$ cat src/rtl/password_stream_gen_pkg.sv
// Shared constants and state type for the candidate-password stream source.
// Channel codes and the mgmt payload match what test_core's sink expects.
package password_stream_gen_pkg;

  localparam logic        CH_DATA   = 1'b0;
  localparam logic        CH_MGMT   = 1'b1;
  localparam logic [15:0] MGMT_DATA = 16'h0000;

  typedef enum logic [2:0] {
    IDLE   = 3'd0,
    INIT   = 3'd1,
    WORD   = 3'd2,
    COMMIT = 3'd3,
    FIN    = 3'd4
  } gen_state_t;

  // True for the states that present a beat on the stream.
  function automatic logic is_beat_state(input gen_state_t s);
    return (s == INIT) || (s == WORD) || (s == COMMIT);
  endfunction

endpackage

$ cat src/rtl/password_stream_gen_if.sv
// Avalon-ST link (readyLatency 0) between the password generator and test_core.
interface password_stream_gen_if #(
  parameter int DATA_W = 16
) ();

  logic [DATA_W-1:0] out_data;
  logic              out_channel;
  logic              out_valid;
  logic              out_ready;

  modport master (
    output out_data,
    output out_channel,
    output out_valid,
    input  out_ready
  );

  modport slave (
    input  out_data,
    input  out_channel,
    input  out_valid,
    output out_ready
  );

endinterface

$ cat src/rtl/password_stream_gen.sv
// Candidate-password source: one mgmt init beat, then per candidate WORDS data
// beats (MS word first) and a mgmt commit beat. All outputs are registered.
module password_stream_gen
  import password_stream_gen_pkg::*;
#(
  parameter int DATA_W = 16,
  parameter int WORDS  = 3,
  parameter int CNT_W  = 32
) (
  input  logic                      clk,
  input  logic                      reset_n,
  input  logic                      start,
  input  logic                      abort,
  input  logic [DATA_W*WORDS-1:0]   base_pw,
  input  logic [CNT_W-1:0]          num_pw,
  output logic                      busy,
  output logic                      done,
  output logic [CNT_W-1:0]          sent_count,
  password_stream_gen_if.master     st
);

  localparam int PW_W  = DATA_W * WORDS;
  localparam int IDX_W = (WORDS > 1) ? $clog2(WORDS) : 1;
  localparam logic [IDX_W-1:0] LAST_IDX = IDX_W'(WORDS - 1);

  gen_state_t        state_q, state_d;
  logic [IDX_W-1:0]  widx_q, widx_d;
  logic [PW_W-1:0]   cand_q, cand_d;
  logic [CNT_W-1:0]  remaining_q, remaining_d;
  logic [CNT_W-1:0]  sent_q, sent_d;
  logic              abort_q, abort_d;
  logic              pend_q, pend_d;
  logic [DATA_W-1:0] out_data_q, out_data_d;
  logic              out_channel_q, out_channel_d;
  logic              out_valid_q, out_valid_d;
  logic              busy_q, busy_d;
  logic              done_q, done_d;

  logic              xfer_s;
  logic              accept_s;
  logic              abort_seen_s;

  // Word k of a candidate, counted from the most significant end.
  function automatic logic [DATA_W-1:0] word_of(input logic [PW_W-1:0] c,
                                                input logic [IDX_W-1:0] k);
    return c[PW_W-1-int'(k)*DATA_W -: DATA_W];
  endfunction

  assign xfer_s       = out_valid_q && st.out_ready;
  // FIN already shows busy low, so a start there is honoured as well.
  assign accept_s     = start && !busy_q && ((state_q == IDLE) || (state_q == FIN));
  assign abort_seen_s = abort_q || (abort && busy_q);

  // Next-state: sequencing of beats, candidate/counter bookkeeping, abort latch.
  always_comb begin
    state_d     = state_q;
    widx_d      = widx_q;
    cand_d      = cand_q;
    remaining_d = remaining_q;
    sent_d      = sent_q;
    pend_d      = 1'b0;
    case (state_q)
      IDLE: begin
        if (pend_q) begin
          state_d = (remaining_q == '0) ? FIN : INIT;
        end else begin
          state_d = IDLE;
        end
      end
      INIT: begin
        if (xfer_s) begin
          state_d = WORD;
          widx_d  = '0;
        end else begin
          state_d = INIT;
        end
      end
      WORD: begin
        if (xfer_s && (widx_q == LAST_IDX)) begin
          state_d = COMMIT;
        end else if (xfer_s) begin
          widx_d = widx_q + IDX_W'(1);
        end else begin
          state_d = WORD;
        end
      end
      COMMIT: begin
        if (xfer_s) begin
          sent_d = sent_q + CNT_W'(1);
          if ((remaining_q == CNT_W'(1)) || abort_seen_s) begin
            state_d = FIN;
          end else begin
            state_d     = WORD;
            widx_d      = '0;
            cand_d      = cand_q + PW_W'(1);
            remaining_d = remaining_q - CNT_W'(1);
          end
        end else begin
          state_d = COMMIT;
        end
      end
      FIN: begin
        state_d = IDLE;
      end
      default: begin
        state_d = IDLE;
      end
    endcase
    if (accept_s) begin
      pend_d      = 1'b1;
      cand_d      = base_pw;
      remaining_d = num_pw;
      sent_d      = '0;
    end else begin
      pend_d = 1'b0;
    end
    // The latch only lives while beats are still to come; it is also dropped on a new start.
    abort_d = abort_seen_s && is_beat_state(state_d);
  end

  // Output decode from the next state so every output leaves a flop.
  always_comb begin
    out_valid_d   = is_beat_state(state_d);
    out_channel_d = 1'b0;
    out_data_d    = '0;
    case (state_d)
      INIT, COMMIT: begin
        out_channel_d = CH_MGMT;
        out_data_d    = DATA_W'(MGMT_DATA);
      end
      WORD: begin
        out_channel_d = CH_DATA;
        out_data_d    = word_of(cand_d, widx_d);
      end
      default: begin
        out_channel_d = 1'b0;
        out_data_d    = '0;
      end
    endcase
    busy_d = is_beat_state(state_d) || pend_d;
    done_d = (state_d == FIN);
  end

  // State and output registers with synchronous active-low reset.
  always_ff @(posedge clk) begin
    if (!reset_n) begin
      state_q       <= IDLE;
      widx_q        <= '0;
      cand_q        <= '0;
      remaining_q   <= '0;
      sent_q        <= '0;
      abort_q       <= 1'b0;
      pend_q        <= 1'b0;
      out_data_q    <= '0;
      out_channel_q <= 1'b0;
      out_valid_q   <= 1'b0;
      busy_q        <= 1'b0;
      done_q        <= 1'b0;
    end else begin
      state_q       <= state_d;
      widx_q        <= widx_d;
      cand_q        <= cand_d;
      remaining_q   <= remaining_d;
      sent_q        <= sent_d;
      abort_q       <= abort_d;
      pend_q        <= pend_d;
      out_data_q    <= out_data_d;
      out_channel_q <= out_channel_d;
      out_valid_q   <= out_valid_d;
      busy_q        <= busy_d;
      done_q        <= done_d;
    end
  end

  assign st.out_data    = out_data_q;
  assign st.out_channel = out_channel_q;
  assign st.out_valid   = out_valid_q;
  assign busy           = busy_q;
  assign done           = done_q;
  assign sent_count     = sent_q;

endmodule

$ cat src/flat_wrapper.sv
// flat-port wrapper written by rule: the top's interface ports become plain ports
module password_stream_gen_flat import password_stream_gen_pkg::*;
#(
  parameter int DATA_W = 16,
  parameter int WORDS  = 3,
  parameter int CNT_W  = 32
)
  (clk, reset_n, start, abort, base_pw, num_pw, busy, done, sent_count, st_out_data, st_out_channel, st_out_valid, st_out_ready);
  password_stream_gen_if #(.DATA_W(DATA_W)) st_i ();
  input  logic clk;
  input  logic reset_n;
  input  logic start;
  input  logic abort;
  input  logic [DATA_W*WORDS-1:0] base_pw;
  input  logic [CNT_W-1:0] num_pw;
  output logic busy;
  output logic done;
  output logic [CNT_W-1:0] sent_count;
  output wire logic [$bits(st_i.out_data)-1:0] st_out_data;
  output wire logic [$bits(st_i.out_channel)-1:0] st_out_channel;
  output wire logic [$bits(st_i.out_valid)-1:0] st_out_valid;
  input wire logic [$bits(st_i.out_ready)-1:0] st_out_ready;
  assign st_out_data = st_i.out_data;
  assign st_out_channel = st_i.out_channel;
  assign st_out_valid = st_i.out_valid;
  assign st_i.out_ready = st_out_ready;
  password_stream_gen #(.DATA_W(DATA_W), .WORDS(WORDS), .CNT_W(CNT_W)) u_core (.clk(clk), .reset_n(reset_n), .start(start), .abort(abort), .base_pw(base_pw), .num_pw(num_pw), .busy(busy), .done(done), .sent_count(sent_count), .st(st_i));
endmodule
$ cat config.mk
export PLATFORM = ihp-sg13g2
export DESIGN_NAME = password_stream_gen_flat
export DESIGN_NICKNAME = d
export VERILOG_FILES = /design/src/rtl/password_stream_gen_pkg.sv /design/src/rtl/password_stream_gen_if.sv /design/src/rtl/password_stream_gen.sv /design/src/flat_wrapper.sv
export SDC_FILE = /design/constraint.sdc
export NUM_CORES = 1
export LEC_CHECK = 0
export ABC_AREA = 1
export BUFFER_PORTS_ARGS = -buffer_cell sg13g2_buf_2
export CAP_MARGIN = 20
export CORE_ASPECT_RATIO = 0.8
export CORE_MARGIN = 20
export CORE_UTILIZATION = 52
export DETAILED_ROUTE_END_ITERATION = 16
export GPL_TIMING_DRIVEN = 1
export PLACE_DENSITY = 0.8
export SLEW_MARGIN = 20
export SYNTH_ARGS = -nofsm -noshare
export SYNTH_HDL_FRONTEND = slang
export SYNTH_SLANG_ARGS = --single-unit
export TNS_END_PERCENT = 20
$ cat constraint.sdc
create_clock -name clk -period 2 [get_ports clk]
set_input_delay 0.1 -clock clk [delete_from_list [all_inputs] [get_ports clk]]
set_output_delay 0.1 -clock clk [all_outputs]
set_load 0.01 [all_outputs]
# ---- Word level (Yosys, flattened, before mapping)
# Index checks and enable logic that the tools add are counted.
dict set report totals {
  register_bits 139
  inputBits 85
  out_inout_bits 52
  wordCells 76
}
dict set report classes {
  add_sub_neg 5
  eq_ne 11
  n_shift 1
  n_mux 24
  bitwise_logic 1
  n_reduce_logical 22
}
# cell n
set op_table {}
lappend op_table {{48-bit 2-to-1 mux} 4}
lappend op_table {{32-bit 2-to-1 mux} 4}
lappend op_table {{63-bit by 32-bit indexed part select with 16-bit output} 1}
lappend op_table {{48-bit by 1-bit adder with 48-bit output (second input constant)} 1}
lappend op_table {{32-bit by 1-bit adder with 32-bit output (second input constant)} 1}
lappend op_table {{32-bit by 1-bit equality test with 1-bit output (second input constant)} 1}
lappend op_table {{32-bit logical NOT} 1}
lappend op_table {{32-bit by 1-bit subtractor with 32-bit output (second input constant)} 1}
lappend op_table {{3-bit 2-to-1 mux} 6}
lappend op_table {{3-bit by 2-bit equality test with 1-bit output (second input constant)} 4}
lappend op_table {{2-bit 2-to-1 mux} 6}
lappend op_table {{3-bit one-hot mux with 4 select lines} 1}
lappend op_table {{6-bit by 6-bit subtractor with 7-bit output (first input constant)} 1}
lappend op_table {{3-bit by 1-bit equality test with 1-bit output (second input constant)} 2}
lappend op_table {{3-bit equality test (second input constant)} 2}
lappend op_table {{1-bit logical AND} 6}
lappend op_table {{1-bit logical OR} 6}
lappend op_table {{2-bit one-hot mux with 3 select lines} 1}
lappend op_table {{2-bit AND reduction} 2}
lappend op_table {{2-bit nonzero test} 2}
lappend op_table {{2-bit OR reduction} 2}
lappend op_table {{3-bit logical NOT} 1}
lappend op_table {{3-bit AND reduction} 1}
lappend op_table {{2-bit by 1-bit adder with 2-bit output (second input constant)} 1}
lappend op_table {{other kinds (5)} 6}

# ---- Logic depth before layout (Yosys ltp)
# Gate-level depths: netlist of run 1.
dict set report depth {
  ltp_word 10
  depth_mapped 22
  depth_no_buf 21
}

# ---- Worst setup path after synthesis of run 1
# No wires, ideal clock.
dict set report synth_timing {
  path_type {register -> register}
  from {reg u_core.state_q[0]}
  to {reg u_core.out_data_q[14] (netlist: u_core.st.out_data[14])}
  setup_time_ps 118
  t_arrival_ps 1848
  required_time_ps 1882
  slack_ps 34
  stages_incl_launch_ff 19
  n_path_buf 2
  period_less_slack_ps 1966
  cell_sequence {dfrbpq_1 -> inv_4 -> nor3_2 -> nand2_2 -> buf_4 -> nor3_2 -> buf_8 -> nand4_1 -> nor3_2 -> nand3_1 -> nor2_2 -> nand3_1 -> nand2_1 -> nand3_1 -> nand2_2 -> nor2_2 -> nor2b_2 -> nor2_1 -> nor2_2}
}
dict set report synth_between {
  elab_chain_len 5
  elab_cells_between_ends 17
  cone_classes {add/sub (1); eq/ne (5); shift (1); mux (6); reduce/logical (4)}
}
# element line_no
set synth_rtl {}
lappend synth_rtl {{start, declared} password_stream_gen.sv:26} ;# gen_state_t state_q, state_d;
lappend synth_rtl {{start signal, assigned} password_stream_gen.sv:160} ;# state_q <= state_d;
lappend synth_rtl {{branches (longest 5 deep; another with 6-bit by 6-bit subtractor with 7-bit output)} n/a}
lappend synth_rtl {{end signal, assigned} password_stream_gen.sv:167} ;# out_data_q <= out_data_d;
lappend synth_rtl {{end, declared} password_stream_gen.sv:33} ;# logic [DATA_W-1:0] out_data_q, out_data_d;
# Parallel ways; which one is timed is not known.
# A chain may end at the register's enable or synchronous reset.

# ---- Final worst setup path of run 1
dict set report layout_timing {
  from {reg u_core.state_q[1]}
  to {reg u_core.cand_q[16]}
}
dict set report layout_between {
  elab_chain_len 4
  elab_cells_between_ends 7
  cone_classes {eq/ne (2); mux (2); reduce/logical (3)}
}
# element line_no
set layout_rtl {}
lappend layout_rtl {{3-bit equality test / 3-bit logical NOT (equally long branches)} password_stream_gen.sv:51} ;# assign accept_s = start && !busy_q && ((state_q == IDLE) || (state_q == FIN));
lappend layout_rtl {{1-bit logical OR} password_stream_gen.sv:51}
lappend layout_rtl {{1-bit logical AND} password_stream_gen.sv:51}
lappend layout_rtl {{48-bit 2-to-1 mux (*)} password_stream_gen.sv:109} ;# if (accept_s) begin
lappend layout_rtl {{end signal, assigned} password_stream_gen.sv:162} ;# cand_q <= cand_d;
lappend layout_rtl {{end, declared} password_stream_gen.sv:28} ;# logic [PW_W-1:0] cand_q, cand_d;
# Every way passes the cells marked *; elsewhere a longest branch is shown, timed or not.

==> results.md, run 1 <==
- Crit Reg-Reg Startpoint: u_core.state_q[1]
- Final worst slack: -0.2499 ns
- Post-place setup slack: 0.007422 ns
- Post-synth top flop: dfrbpq_1
- Placed insts: ~1.4k
- Post-route ant nets: 0
- I/O Buffers: 136
- Register area share after synthesis: between 40% and 50%
- DP HPWL: 27160 um
- R2R cell count: 15
- Worst setup SP type: flop
- Final setup TNS: -2.010 ns
- Metal2 usage: 26.47%
- CP required: 2.26 ns
- P&R area growth vs syn: 37.64%
- Worst hold path class: input pin to flop
- Floorplan die height: approximately 190 um
- Drt drc: 0
- # H-tree levels: 5
- Slew Limit Fails: 0
- Clock Sink Count: 137
- Die Width: between 200 and 250 um
- Fin area: a little over 20000 um^2
- Critical path class: flop to flop
- Lkg Pwr: ~600 nW
- Final WL: 36550 um
- CP max FO: 4
- Yosys warnings: 1
- Drt via density: approximately 5.6
- Fin cells: ~1.5k
- GRT Total Usage: between 10 and 15%
- Vias in the first global route: 8467
- Period minus WS final: about 2.2 ns
- Syn Area/Cell: 13.80 um^2
- Starting Density: between 50% and 60%
- Post-synthesis cell type count: 35
- Most frequent cells in the layout: 155 x buf_2, 145 x nand2_1, 137 x tiehi
- Root buffer cell: buf_8
- Fill cell count: ~1.3k
- Diode count: 0
- Metal4 usage: 0.5873%
- Final setup violation count: 24
- Min-Delay Endpoint: u_core.cand_q[2]
- Worst-Skew Late Latency: 0.38 ns
- Yosys top cell by area: dfrbpq_1
- Multi-input gate area: between 7000 and 8000 um^2
- Clock Skews: 0.01023 ns
- GP Congestion: 0.5332
- Grt total ovfl: 0
- Nets: roughly 1.6k
- Hold Violations, Final: 0
- Leading cell type in the layout, fill and taps excluded: buf_2
- Mapped cell area: 14730 um^2
- Iteration count of the initial detailed-routing pass: 4
- Dpl cell area: between 15000 and 20000 um^2
- Final period utilization: 112.5%
- Num CTS Buffers: 49
- CTS tree: built
- Total area of sequential cells: 6742 um^2
- Routed vias: ~8.6k
- Die footprint: ~43000 um^2
- Largest net degree at the start of global routing: 17
- Row cnt: 39
- Fmax: roughly 0.44 GHz
- R2R setup slack: -0.25 ns
- Hold_sp: base_pw[2]
- Worst r2r dst: u_core.cand_q[16]
- First-pass GRT wire length: between 50000 and 60000 um
- Share of the synthesized area in the top cell type: 45.57%
- Busiest grt layer: Metal2
- Post-synthesis register bit count: approximately 140
- Violated checks: fanout limit, setup timing
- Final Util: between 70% and 80%
- Tap Cells: 0
- Power Dens Cells: roughly 420 nW/um^2
- Drt initial violations: approximately 500
- Status: complete, but fails checks
- I/O Pins: approximately 140
- Metal3 Usage GRT: ~17%
- Share of layout cells above drive strength 1: about 20%
- Clock tree buffer depth: 3
- Core ar.: roughly 28000 um^2
- Synthesized instance count: approximately 1.1k
- Rel. slew slack: just under 90%
- Maxcap violations: 0
- Initial antenna violation count: 0
- Worst-margin pin slew: between 0.2 and 0.3 ns
- Max VDD drop: between 15 and 20 mV
- RSZ-0062 raised after global routing: yes
- Top post-synthesis cells by area: dfrbpq_1 46%, nand2_1 7.9%, nor2_1 6.5%
- Max-fanout violation count: 1
- DR WL/cell: around 24 um
- Crit. End Element: flop
- Clock-pin slew on the worst setup and hold paths: approximately 0.020 ns
- Critical Path AT: between 2 and 3 ns
- Hold Crit Depth: 3
## report_power, final
part	switching, W	internal (W)
sequential	0.000100	0.00395
clock	0.00103	0.00238
combinational	0.000604	0.000396
## sequential cells by signal, indices dropped and copies added (netlist names)
register	cells
u_core.abort_q	1
u_core.busy	1
u_core.cand_q	48
u_core.done	1
u_core.pend_q	1
u_core.remaining_q	32
u_core.sent_count	32
u_core.st.out_data	16
u_core.st.out_valid	1
u_core.state_q	2
u_core.widx_q	2
## layer usage
layer / up-vias / routed length (um) / share of wire (%)
Metal2: 3858 / 18940 / 52
Metal5: - / 2 / 0.0055
Metal3: 307 / 15820 / 43
Metal1: 4443 / - / -
Metal4: 2 / 1789 / 4.9
## cell type report
| type | count | share of cell area (%) |
|---|---|---|
| Clock buffer | 49 | 7.420 |
| Clock inverter | 9 | 0.2417 |
| Inverter | 104 | 2.909 |
| Multi-Input combinational cell | 778 | 35.99 |
| Sequential cell | 137 | 33.26 |
| Tie cell | 137 | 4.905 |
| Timing Repair Buffer | 333 | 15.27 |
## worst max-delay path by stage
stage	start	to	slack, ns	depth (start not counted)
floorplan	u_core.state_q[0]	u_core.st.out_data[14]	0.03	18
global placement	u_core.state_q[0]	u_core.sent_count[20]	0.07	22
detailed placement	u_core.state_q[0]	u_core.sent_count[20]	0.007	22
CTS	u_core.state_q[0]	u_core.sent_count[20]	0.006	22
global route	u_core.state_q[1]	u_core.st.out_data[0]	-0.31	15
finish	u_core.state_q[1]	u_core.cand_q[16]	-0.25	15
## metrics by stage
| stage | power (W) | hold WS, ns |
|---|---|---|
| global route | 0.008727 | 0.0008224 |
| detailed placement | 0.004928 | 0.2767 |
| finish | 0.008460 | 0.01811 |
| floorplan | 0.004607 | 0.1951 |
| CTS | 0.008387 | 0.001354 |
| global placement | 0.004905 | 0.2757 |
## cells in the mapped netlist, types with 2 or more instances
cell        n
nand2_1   161
dfrbpq_1  137
nor2_1    132
inv_1      99
a21oi_1    91
o21ai_1    63
nand3_1    60
nor3_1     60
buf_1      40
nand2b_1   29
and2_1     25
xnor2_1    23
nand4_1    17
nor2b_1    17
a21o_1     12
nand2_2    12
nor2_2     12
xor2_1     11
a22oi_1     9
a221oi_1    8
nand3b_1    8
nor3_2      7
and3_1      6
nor2b_2     5
nor4_1      5
inv_2       4
buf_2       3
buf_4       3
or2_1       2
## cells by family (layout without fill, tap and decap cells)
family          Yosys count  count (layout)  synth area share (%)
flops                   137             137                 45.57
compound gates          183             183                 11.97
xor+xnor                 34              34                 3.351
buf+inv                 151             495                 6.542
simple gates            560             560                 32.39
other cells               1             137               0.04928
mux                       1               1                0.1232
## what timing repair did
action,in CTS,in global routing
hold endpoints to repair,47,0
gates resized for setup,1,81
gates cloned,0,0
hold buffers,43,0
setup endpoints to repair,1,55
setup buffers,0,39
pin swaps,1,31
## worst max-delay path: stages (launching register included)
cell and delay [ns]:
dfrbpq_1 0.18, inv_2 0.04, nor3_2 0.12, nand2_2 0.08, buf_2 0.09, nor3_2 0.16, nand4_1 0.20, nor3_2 0.17
buf_2 0.12, nand3_1 0.17, nor2_2 0.12, nand3_1 0.16, o21ai_1 0.14, nand3_1 0.19, buf_1 0.12, and3_1 0.07
No activity file was read; power rests on OpenSTA's default activity.
==> inputs of run 2 (changes only) <==
Settings changed: CORE_MARGIN 20 to 24.
==> run 2 against run 1 <==
- the flow still finishes with violations (fanout limit, setup timing)
- sequential share of layout area grew 0.21 points
- worst hold slack is essentially flat
- power is essentially flat
- sequential cell count is the same
- fmax grew 9.0%
- die area grew 7.9%
- cell count shrank 0.39%
- highest routed layer unchanged
==> results.md, run 2 (synthesis gave the netlist of run 1 again) <==
- Status: complete, but fails checks
- Violated checks: fanout limit, setup timing
- Critical path class: flop to flop
- Crit path max-delay family: simple AND/OR/NAND/NOR gates
- Die Width: 236.2 um (+3.5%)
- Tap Cells: 0 (unchanged)
- Hold_sp: num_pw[22]
- Slowest CP cell: dfrbpq_2
- Crit path to: u_core.sent_count[19]
- Cell mode on critical path: nand2_2
- Rel. slew slack: 88.54% (-0.70 points)
- Fmax: 0.4845 GHz (+9.0%)
- Worst hold path class: input pin to flop
- Crit Reg-Reg Startpoint: u_core.state_q[0]
- Max reg flops: 48 (unchanged)
- Final worst slack: -0.06380 ns (+0.1861 ns)
- Critical Path AT: 2.31 ns (-0.20 ns)
- Crit path depth: 21 (+6)
- Largest reg by FF count: u_core.cand_q
- Vias in the first global route: 8419 (-0.57%)
- CP Launch Point: u_core.state_q[0]
- CTS tree: built
- Most frequent cells in the layout: 155 x buf_2, 145 x nand2_1, 137 x tiehi
- Routed vias: 8468 (-1.6%)
- Max VDD drop: 8.151 mV (-48%)
- Sequential power share: 47.9% (about the same)
- Share of total power in the clock network: 40.2% (about the same)
- P&R area growth vs syn: 36.77%
- Clock tree buffer depth: 3 (unchanged)
- Largest net degree at the start of global routing: 17 (unchanged)
- Lkg Pwr: 603.8 nW (+1.0%)
- First-pass GRT wire length: 54470 um (about the same)
- Hold Violations, Final: 0 (unchanged)
- CP Cell Sequence: inv_4, nor3_2, nand2_2, buf_8, nor3_2, nand2_2, nor2b_2, nand2_2, nor3_2, nand2_2, nor3_2, nand2_2, nor2_2, nand2_2, nor2b_2, nand2_2, nor2b_2, nand2_2, nor2b_2, buf_1, nor3_1
- Num CTS Buffers: 49 (unchanged)
- I/O Buffers: 136 (unchanged)
- Nets: 1619 (-0.37%)
- CP required: 2.25 ns (about the same)
- Drt via density: 5.495 (-1.3%)
- Floorplan die height: 198.5 um (+4.2%)
- Core ar.: 27670 um^2 (unchanged)
- Combinational power share: 11.9% (about the same)
- Share of layout cells above drive strength 1: 20.31% (-0.18 points)
- Max-fanout violation count: 1 (unchanged)
- Period minus WS final: 2.064 ns (-0.1861 ns)
- Power Dens Cells: 419.8 nW/um^2 (+0.58%)
- Initial antenna violation count: 0 (unchanged)
- Post-route ant nets: 0 (unchanged)
- RSZ-0062 raised after global routing: yes
- Die footprint: 46880 um^2 (+7.9%)
- DR WL/cell: 23.65 um (about the same)
- CP max FO: 3 (-1)
- Final WL: 36440 um (-0.29%)
- Worst setup SP type: flop
- GRT Total Usage: 9.937% (-0.86 points)
- Int Power: 0.006728 W (about the same)
- Worst-Skew Late Latency: 0.37 ns (about the same)
- Clock-pin slew on the worst setup and hold paths: 0.03 ns (about the same)
- DP HPWL: 27810 um (+2.4%)
- Drt drc: 0 (unchanged)
- Placed insts: 1407 (-0.071%)
- Leading cell type in the layout, fill and taps excluded: buf_2
- Diode count: 0 (unchanged)
- GP Congestion: 0.4983 (-6.5%)
- Fin cells: 1541 (-0.39%)
- Slew Limit Fails: 0 (unchanged)
- Clock Sink Count: 137 (unchanged)
- Iteration count of the initial detailed-routing pass: 4 (unchanged)
- Net Switching: 0.001727 W (-0.31%)
- Final setup violation count: 7 (-71%)
- Highest cell delay on the worst timing path: 0.19 ns (about the same)
- Drt initial violations: 528 (+6.5%)
- Maxcap violations: 0 (unchanged)
- Clock Skews: 0.006549 ns (-0.003677 ns)
- Starting Density: 53.23% (unchanged)
- R2R setup slack: -0.06 ns (+0.19 ns)
- Root buffer cell: buf_8
- Sw frac: 20.43% (-0.052 points)
- Worst hold slack: 0.01842 ns (+0.0003039 ns)
- I/O Pins: 137 (unchanged)
- Worst-margin pin slew: 0.2873 ns (+0.01749 ns)
- Bufs and invs on worst path: 3 (-1)
- Final period utilization: 103.2% (-9.3 points)
- Worst r2r dst: u_core.sent_count[19]
- R2R cell count: 21 (+6)
- Crit. End Element: flop
- Grt total ovfl: 0 (unchanged)
- # H-tree levels: 5 (unchanged)
- Row cnt: 39 (unchanged)
==> run 2: cell types whose count changed in the layout (fill, tap and decap cells not counted), moves of 2 or more <==
cell	delta
dlygate4sd3_1	-7
buf_1	-2
inv_2	+5
nor4_1	+2
nor4_2	-2
buf_8	+3
nor3_1	+2
a21oi_1	+7
inv_1	-5
a21oi_2	-7
nor3_2	-2
==> run 2: how the worst min path moves through the flow <==
| stage | end | slack, ns | cells past startpoint |
|---|---|---|---|
| floorplan | u_core.state_q[1] | 0.20 | 2 |
| global placement | u_core.remaining_q[11] | 0.28 | 3 |
| detailed placement | u_core.remaining_q[11] | 0.28 | 3 |
| CTS | u_core.remaining_q[22] | 0.0002 | 4 |
| global route | u_core.remaining_q[22] | 0.0002 | 4 |
| finish | u_core.remaining_q[22] | 0.02 | 4 |
==> run 2: metrics by stage <==
stage	setup TNS [ns]	worst slack, ns	power, W	utilization, %	area, um^2
floorplan	0	0.03397	0.004607	-	15710
global placement	0	0.03260	0.004911	63.08	17450
detailed placement	-0.03580	-0.02440	0.004934	63.08	17450
CTS	-0.07283	-0.02513	0.008376	70.99	19640
global route	-5.334	-0.2215	0.008715	72.80	20140
finish	-0.2532	-0.06380	0.008455	72.80	20140
==> run 2: power groups by stage <==
stage	Combinational, W	Clock, W	Sequential [W]
5_1_grt	0.00112	0.00354	0.00406
6_report	0.00101	0.00340	0.00405
3_5_place_dp	0.000873	0	0.00406
4_1_cts	0.000927	0.00342	0.00403
2_1_floorplan	0.000571	0	0.00404
3_3_place_gp	0.000857	0	0.00405
==> run 2: area by class of cell <==
class	instances	area, um^2
clock inverters	9	48.99
inverters	104	598.8
clock buffers	49	1504
flip-flops and latches	137	6742
fillers	1296	7524
tie cells	137	994.3
multi-input cells	778	7218
repair buffers	327	3037
==> run 2: worst reg2reg max path: cells and delay by family (launching register included) <==
kind	cells	stage delay, ns
simple gates	18	1.55
flops	1	0.19
buf+inv	3	0.21
==> run 2: layer usage <==
layer / wire length, um / track usage, % / vias to the layer above / part of all wire (%)
Metal2: 18900 / 24.22 / 3732 / 52
Metal5: 73 / 0 / - / 0.20
Metal3: 15620 / 15.91 / 298 / 43
Metal1: - / - / 4428 / -
Metal4: 1847 / 0.5417 / 10 / 5.1
==> run 2: repair_timing <==
action / in CTS / in global routing
resized for setup: 2 / 73
setup endpoints to repair: 8 / 65
hold buffers: 36 / 0
pin swaps: 3 / 48
hold endpoints to repair: 39 / 0
setup buffers: 5 / 36
==> inputs of run 3 (changes only) <==
Settings changed: HOLD_SLACK_MARGIN set to 0.02.
==> run 3 against run 2 <==
- the run still ends with fanout limit, setup timing unresolved
- fmax fell by 1.6%
- worst setup slack got worse by 0.034 ns
- clock skew rose by 0.0041 ns
- worst hold slack improved by 0.014 ns
- non-clock buffer count rose by 10
- critical path depth fell by 6
- sequential share of layout area fell by 0.38 points
- die area did not move
- largest power group unchanged
- critical endpoint is now u_core.st.out_data[12]
- utilization rose by 0.57 points
==> results.md, run 3 (synthesis gave the netlist of run 1 again) <==
- Worst setup SP type: flop
- RSZ-0062 raised after global routing: yes
- Share of layout cells above drive strength 1: 18.76% (-1.5 points)
- Diode count: 0 (unchanged)
- Drt drc: 0 (unchanged)
- Initial antenna violation count: 0 (unchanged)
- Core ar.: 27670 um^2 (unchanged)
- Largest reg by FF count: u_core.cand_q
- Int Power: 0.006729 W (about the same)
- I/O Buffers: 136 (unchanged)
- Period minus WS final: 2.098 ns (+0.03385 ns)
- Leading cell type in the layout, fill and taps excluded: buf_2
- Final setup violation count: 21 (+14)
- First-pass GRT wire length: 54780 um (+0.58%)
- Final worst slack: -0.09764 ns (-0.03385 ns)
- Critical path class: flop to flop
- Fmax: 0.4767 GHz (-1.6%)
- CP required: 2.20 ns (-0.05 ns)
- P&R area growth vs syn: 37.85%
- Share of total power in the clock network: 40.2% (about the same)
- Clock-pin slew on the worst setup and hold paths: 0.03 ns (about the same)
- Routed vias: 8612 (+1.7%)
- Row cnt: 39 (unchanged)
- Hold Violations, Final: 0 (unchanged)
- Placed insts: 1407 (unchanged)
- I/O Pins: 137 (unchanged)
- CP Cell Sequence: inv_4, nor3_2, nand2_2, buf_2, nor3_2, nand4_1, nor3_2, nand4_1, buf_4, buf_1, buf_1, xnor2_1, a21oi_1, nand2_1, a221oi_1
- GP Congestion: 0.4983 (unchanged)
- Metal4 usage: 0.5323% (-0.0093 points)
- Bufs and invs on worst path: 5 (+2)
- Busiest grt layer: Metal2
- Metal2 usage: 24.43% (+0.21 points)
- Num CTS Buffers: 49 (unchanged)
- Nets: 1629 (+0.62%)
- Tap Cells: 0 (unchanged)
- Final Util: 73.38% (+0.57 points)
- Total area of sequential cells: 6719 um^2 (-0.35%)
- Clock tree buffer depth: 3 (unchanged)
- Lkg Pwr: 600.9 nW (-0.47%)
- Root buffer cell: buf_8
- Worst-margin pin slew: 0.2812 ns (-0.006059 ns)
- Clock Skews: 0.01065 ns (+0.004099 ns)
- GRT Total Usage: 10.00% (+0.068 points)
- Dpl cell area: 17450 um^2 (unchanged)
- Max VDD drop: 9.096 mV (+12%)
- # H-tree levels: 5 (unchanged)
- Worst-Skew Late Latency: 0.37 ns (about the same)
- DR WL/cell: 23.44 um (-0.89%)
- Crit. End Element: flop
- Net Switching: 0.001716 W (-0.65%)
- Maxcap violations: 0 (unchanged)
- Power Dens Cells: 416.0 nW/um^2 (-0.90%)
- Rel. slew slack: 88.78% (+0.24 points)
- Violated checks: fanout limit, setup timing
- Fin area: 20300 um^2 (+0.78%)
- Die footprint: 46880 um^2 (unchanged)
- Die Width: 236.2 um (unchanged)
- Crit path max-delay family: simple AND/OR/NAND/NOR gates
- Most frequent cells in the layout: 155 x buf_2, 149 x nand2_1, 137 x tiehi
- Post-place setup slack: -0.02440 ns (unchanged)
- Highest cell delay on the worst timing path: 0.19 ns (about the same)
- Max-fanout violation count: 1 (unchanged)
- Status: complete, but fails checks
- Slew Limit Fails: 0 (unchanged)
- Grt total ovfl: 0 (unchanged)
- Clock Sink Count: 137 (unchanged)
- CTS tree: built
- CP max FO: 5 (+2)
- Sequential power share: 47.8% (about the same)
- Worst hold path class: input pin to flop
- Max reg flops: 48 (unchanged)
- Metal3 Usage GRT: 15.99% (+0.081 points)
- Slowest CP cell: dfrbpq_2
- Vias in the first global route: 8471 (+0.62%)
- Multi-input gate area: 7205 um^2 (-0.18%)
- Final period utilization: 104.9% (+1.7 points)
- Post-route ant nets: 0 (unchanged)
- Drt initial violations: 533 (+0.95%)
- Combinational power share: 11.9% (about the same)
- Iteration count of the initial detailed-routing pass: 4 (unchanged)
- Largest net degree at the start of global routing: 17 (unchanged)
- Starting Density: 53.23% (unchanged)
- Sw frac: 20.32% (-0.11 points)
- Floorplan die height: 198.5 um (unchanged)
- DP HPWL: 27810 um (unchanged)
- Drt via density: 5.553 (+1.0%)
- Final WL: 36350 um (-0.25%)
- Critical Path AT: 2.30 ns (about the same)
- Fin cells: 1551 (+0.65%)
- Cell mode on critical path: nor3_2
- Fill cell count: 1268 (-2.2%)
run 3: changes by cell type in the layout (fill, tap and decap cells not counted), sizes merged:
cell         before  now
buf             340  334
dlygate4sd3      36   52
run 3: stage by stage:
step | power (W) | setup TNS [ns] | hold WS, ns
after CTS | 0.008393 | -0.07283 | 0.02108
after global placement | 0.004911 | 0 | 0.2757
after detailed placement | 0.004934 | -0.03580 | 0.2774
final | 0.008445 | -0.9498 | 0.03267
after floorplan | 0.004607 | 0 | 0.1951
after global routing | 0.008709 | -5.887 | 0.02372
run 3: timing repair:
item / in CTS / in global routing
pin swaps: 3 / 44
setup buffers: 5 / 29
setup endpoints to repair: 8 / 62
gates resized for setup: 2 / 51
endpoints found under the hold margin: 57 / 1
hold buffers: 51 / 1
run 3: path summary, 6_finish.rpt:
check	start	endpoint	slack [ns]	cells after the start
max	u_core.state_q[1]	u_core.st.out_data[12]	-0.1	15
min	num_pw[31]	u_core.remaining_q[31]	0.03	4
max reg2reg	u_core.state_q[1]	u_core.st.out_data[12]	-0.1	15
min reg2reg	u_core.sent_count[31]	u_core.sent_count[31]	0.31	2
run 3: power by group through the flow:
stage	Sequential (W)	Combinational (W)	Clock, W
after floorplan	0.00404	0.000571	0
after global placement	0.00405	0.000857	0
after detailed placement	0.00406	0.000873	0
after CTS	0.00403	0.000945	0.00342
after global routing	0.00405	0.00112	0.00354
final	0.00404	0.00101	0.00340
run 3: layout make-up:
type | instances | share of cell area [%]
clock buffers | 49 | 7.409
clock inverters | 9 | 0.2413
inverters | 104 | 2.914
multi-input cells | 778 | 35.49
flip-flops and latches | 137 | 33.10
tie cells | 137 | 4.898
repair buffers | 337 | 15.95
run 3: worst register-to-register path: stages (launching register included):
cell and delay, ns:
dfrbpq_2 0.19, inv_4 0.03, nor3_2 0.12, nand2_2 0.09
buf_2 0.09, nor3_2 0.14, nand4_1 0.18, nor3_2 0.18
nand4_1 0.16, buf_4 0.12, buf_1 0.09, buf_1 0.08
xnor2_1 0.09, a21oi_1 0.13, nand2_1 0.07, a221oi_1 0.17
run 3: routing by layer:
| layer | vias to the layer above | wire length, um |
|---|---|---|
| Metal5 | - | 51 |
| Metal4 | 10 | 1917 |
| Metal3 | 336 | 15680 |
| Metal2 | 3822 | 18710 |
| Metal1 | 4444 | - |
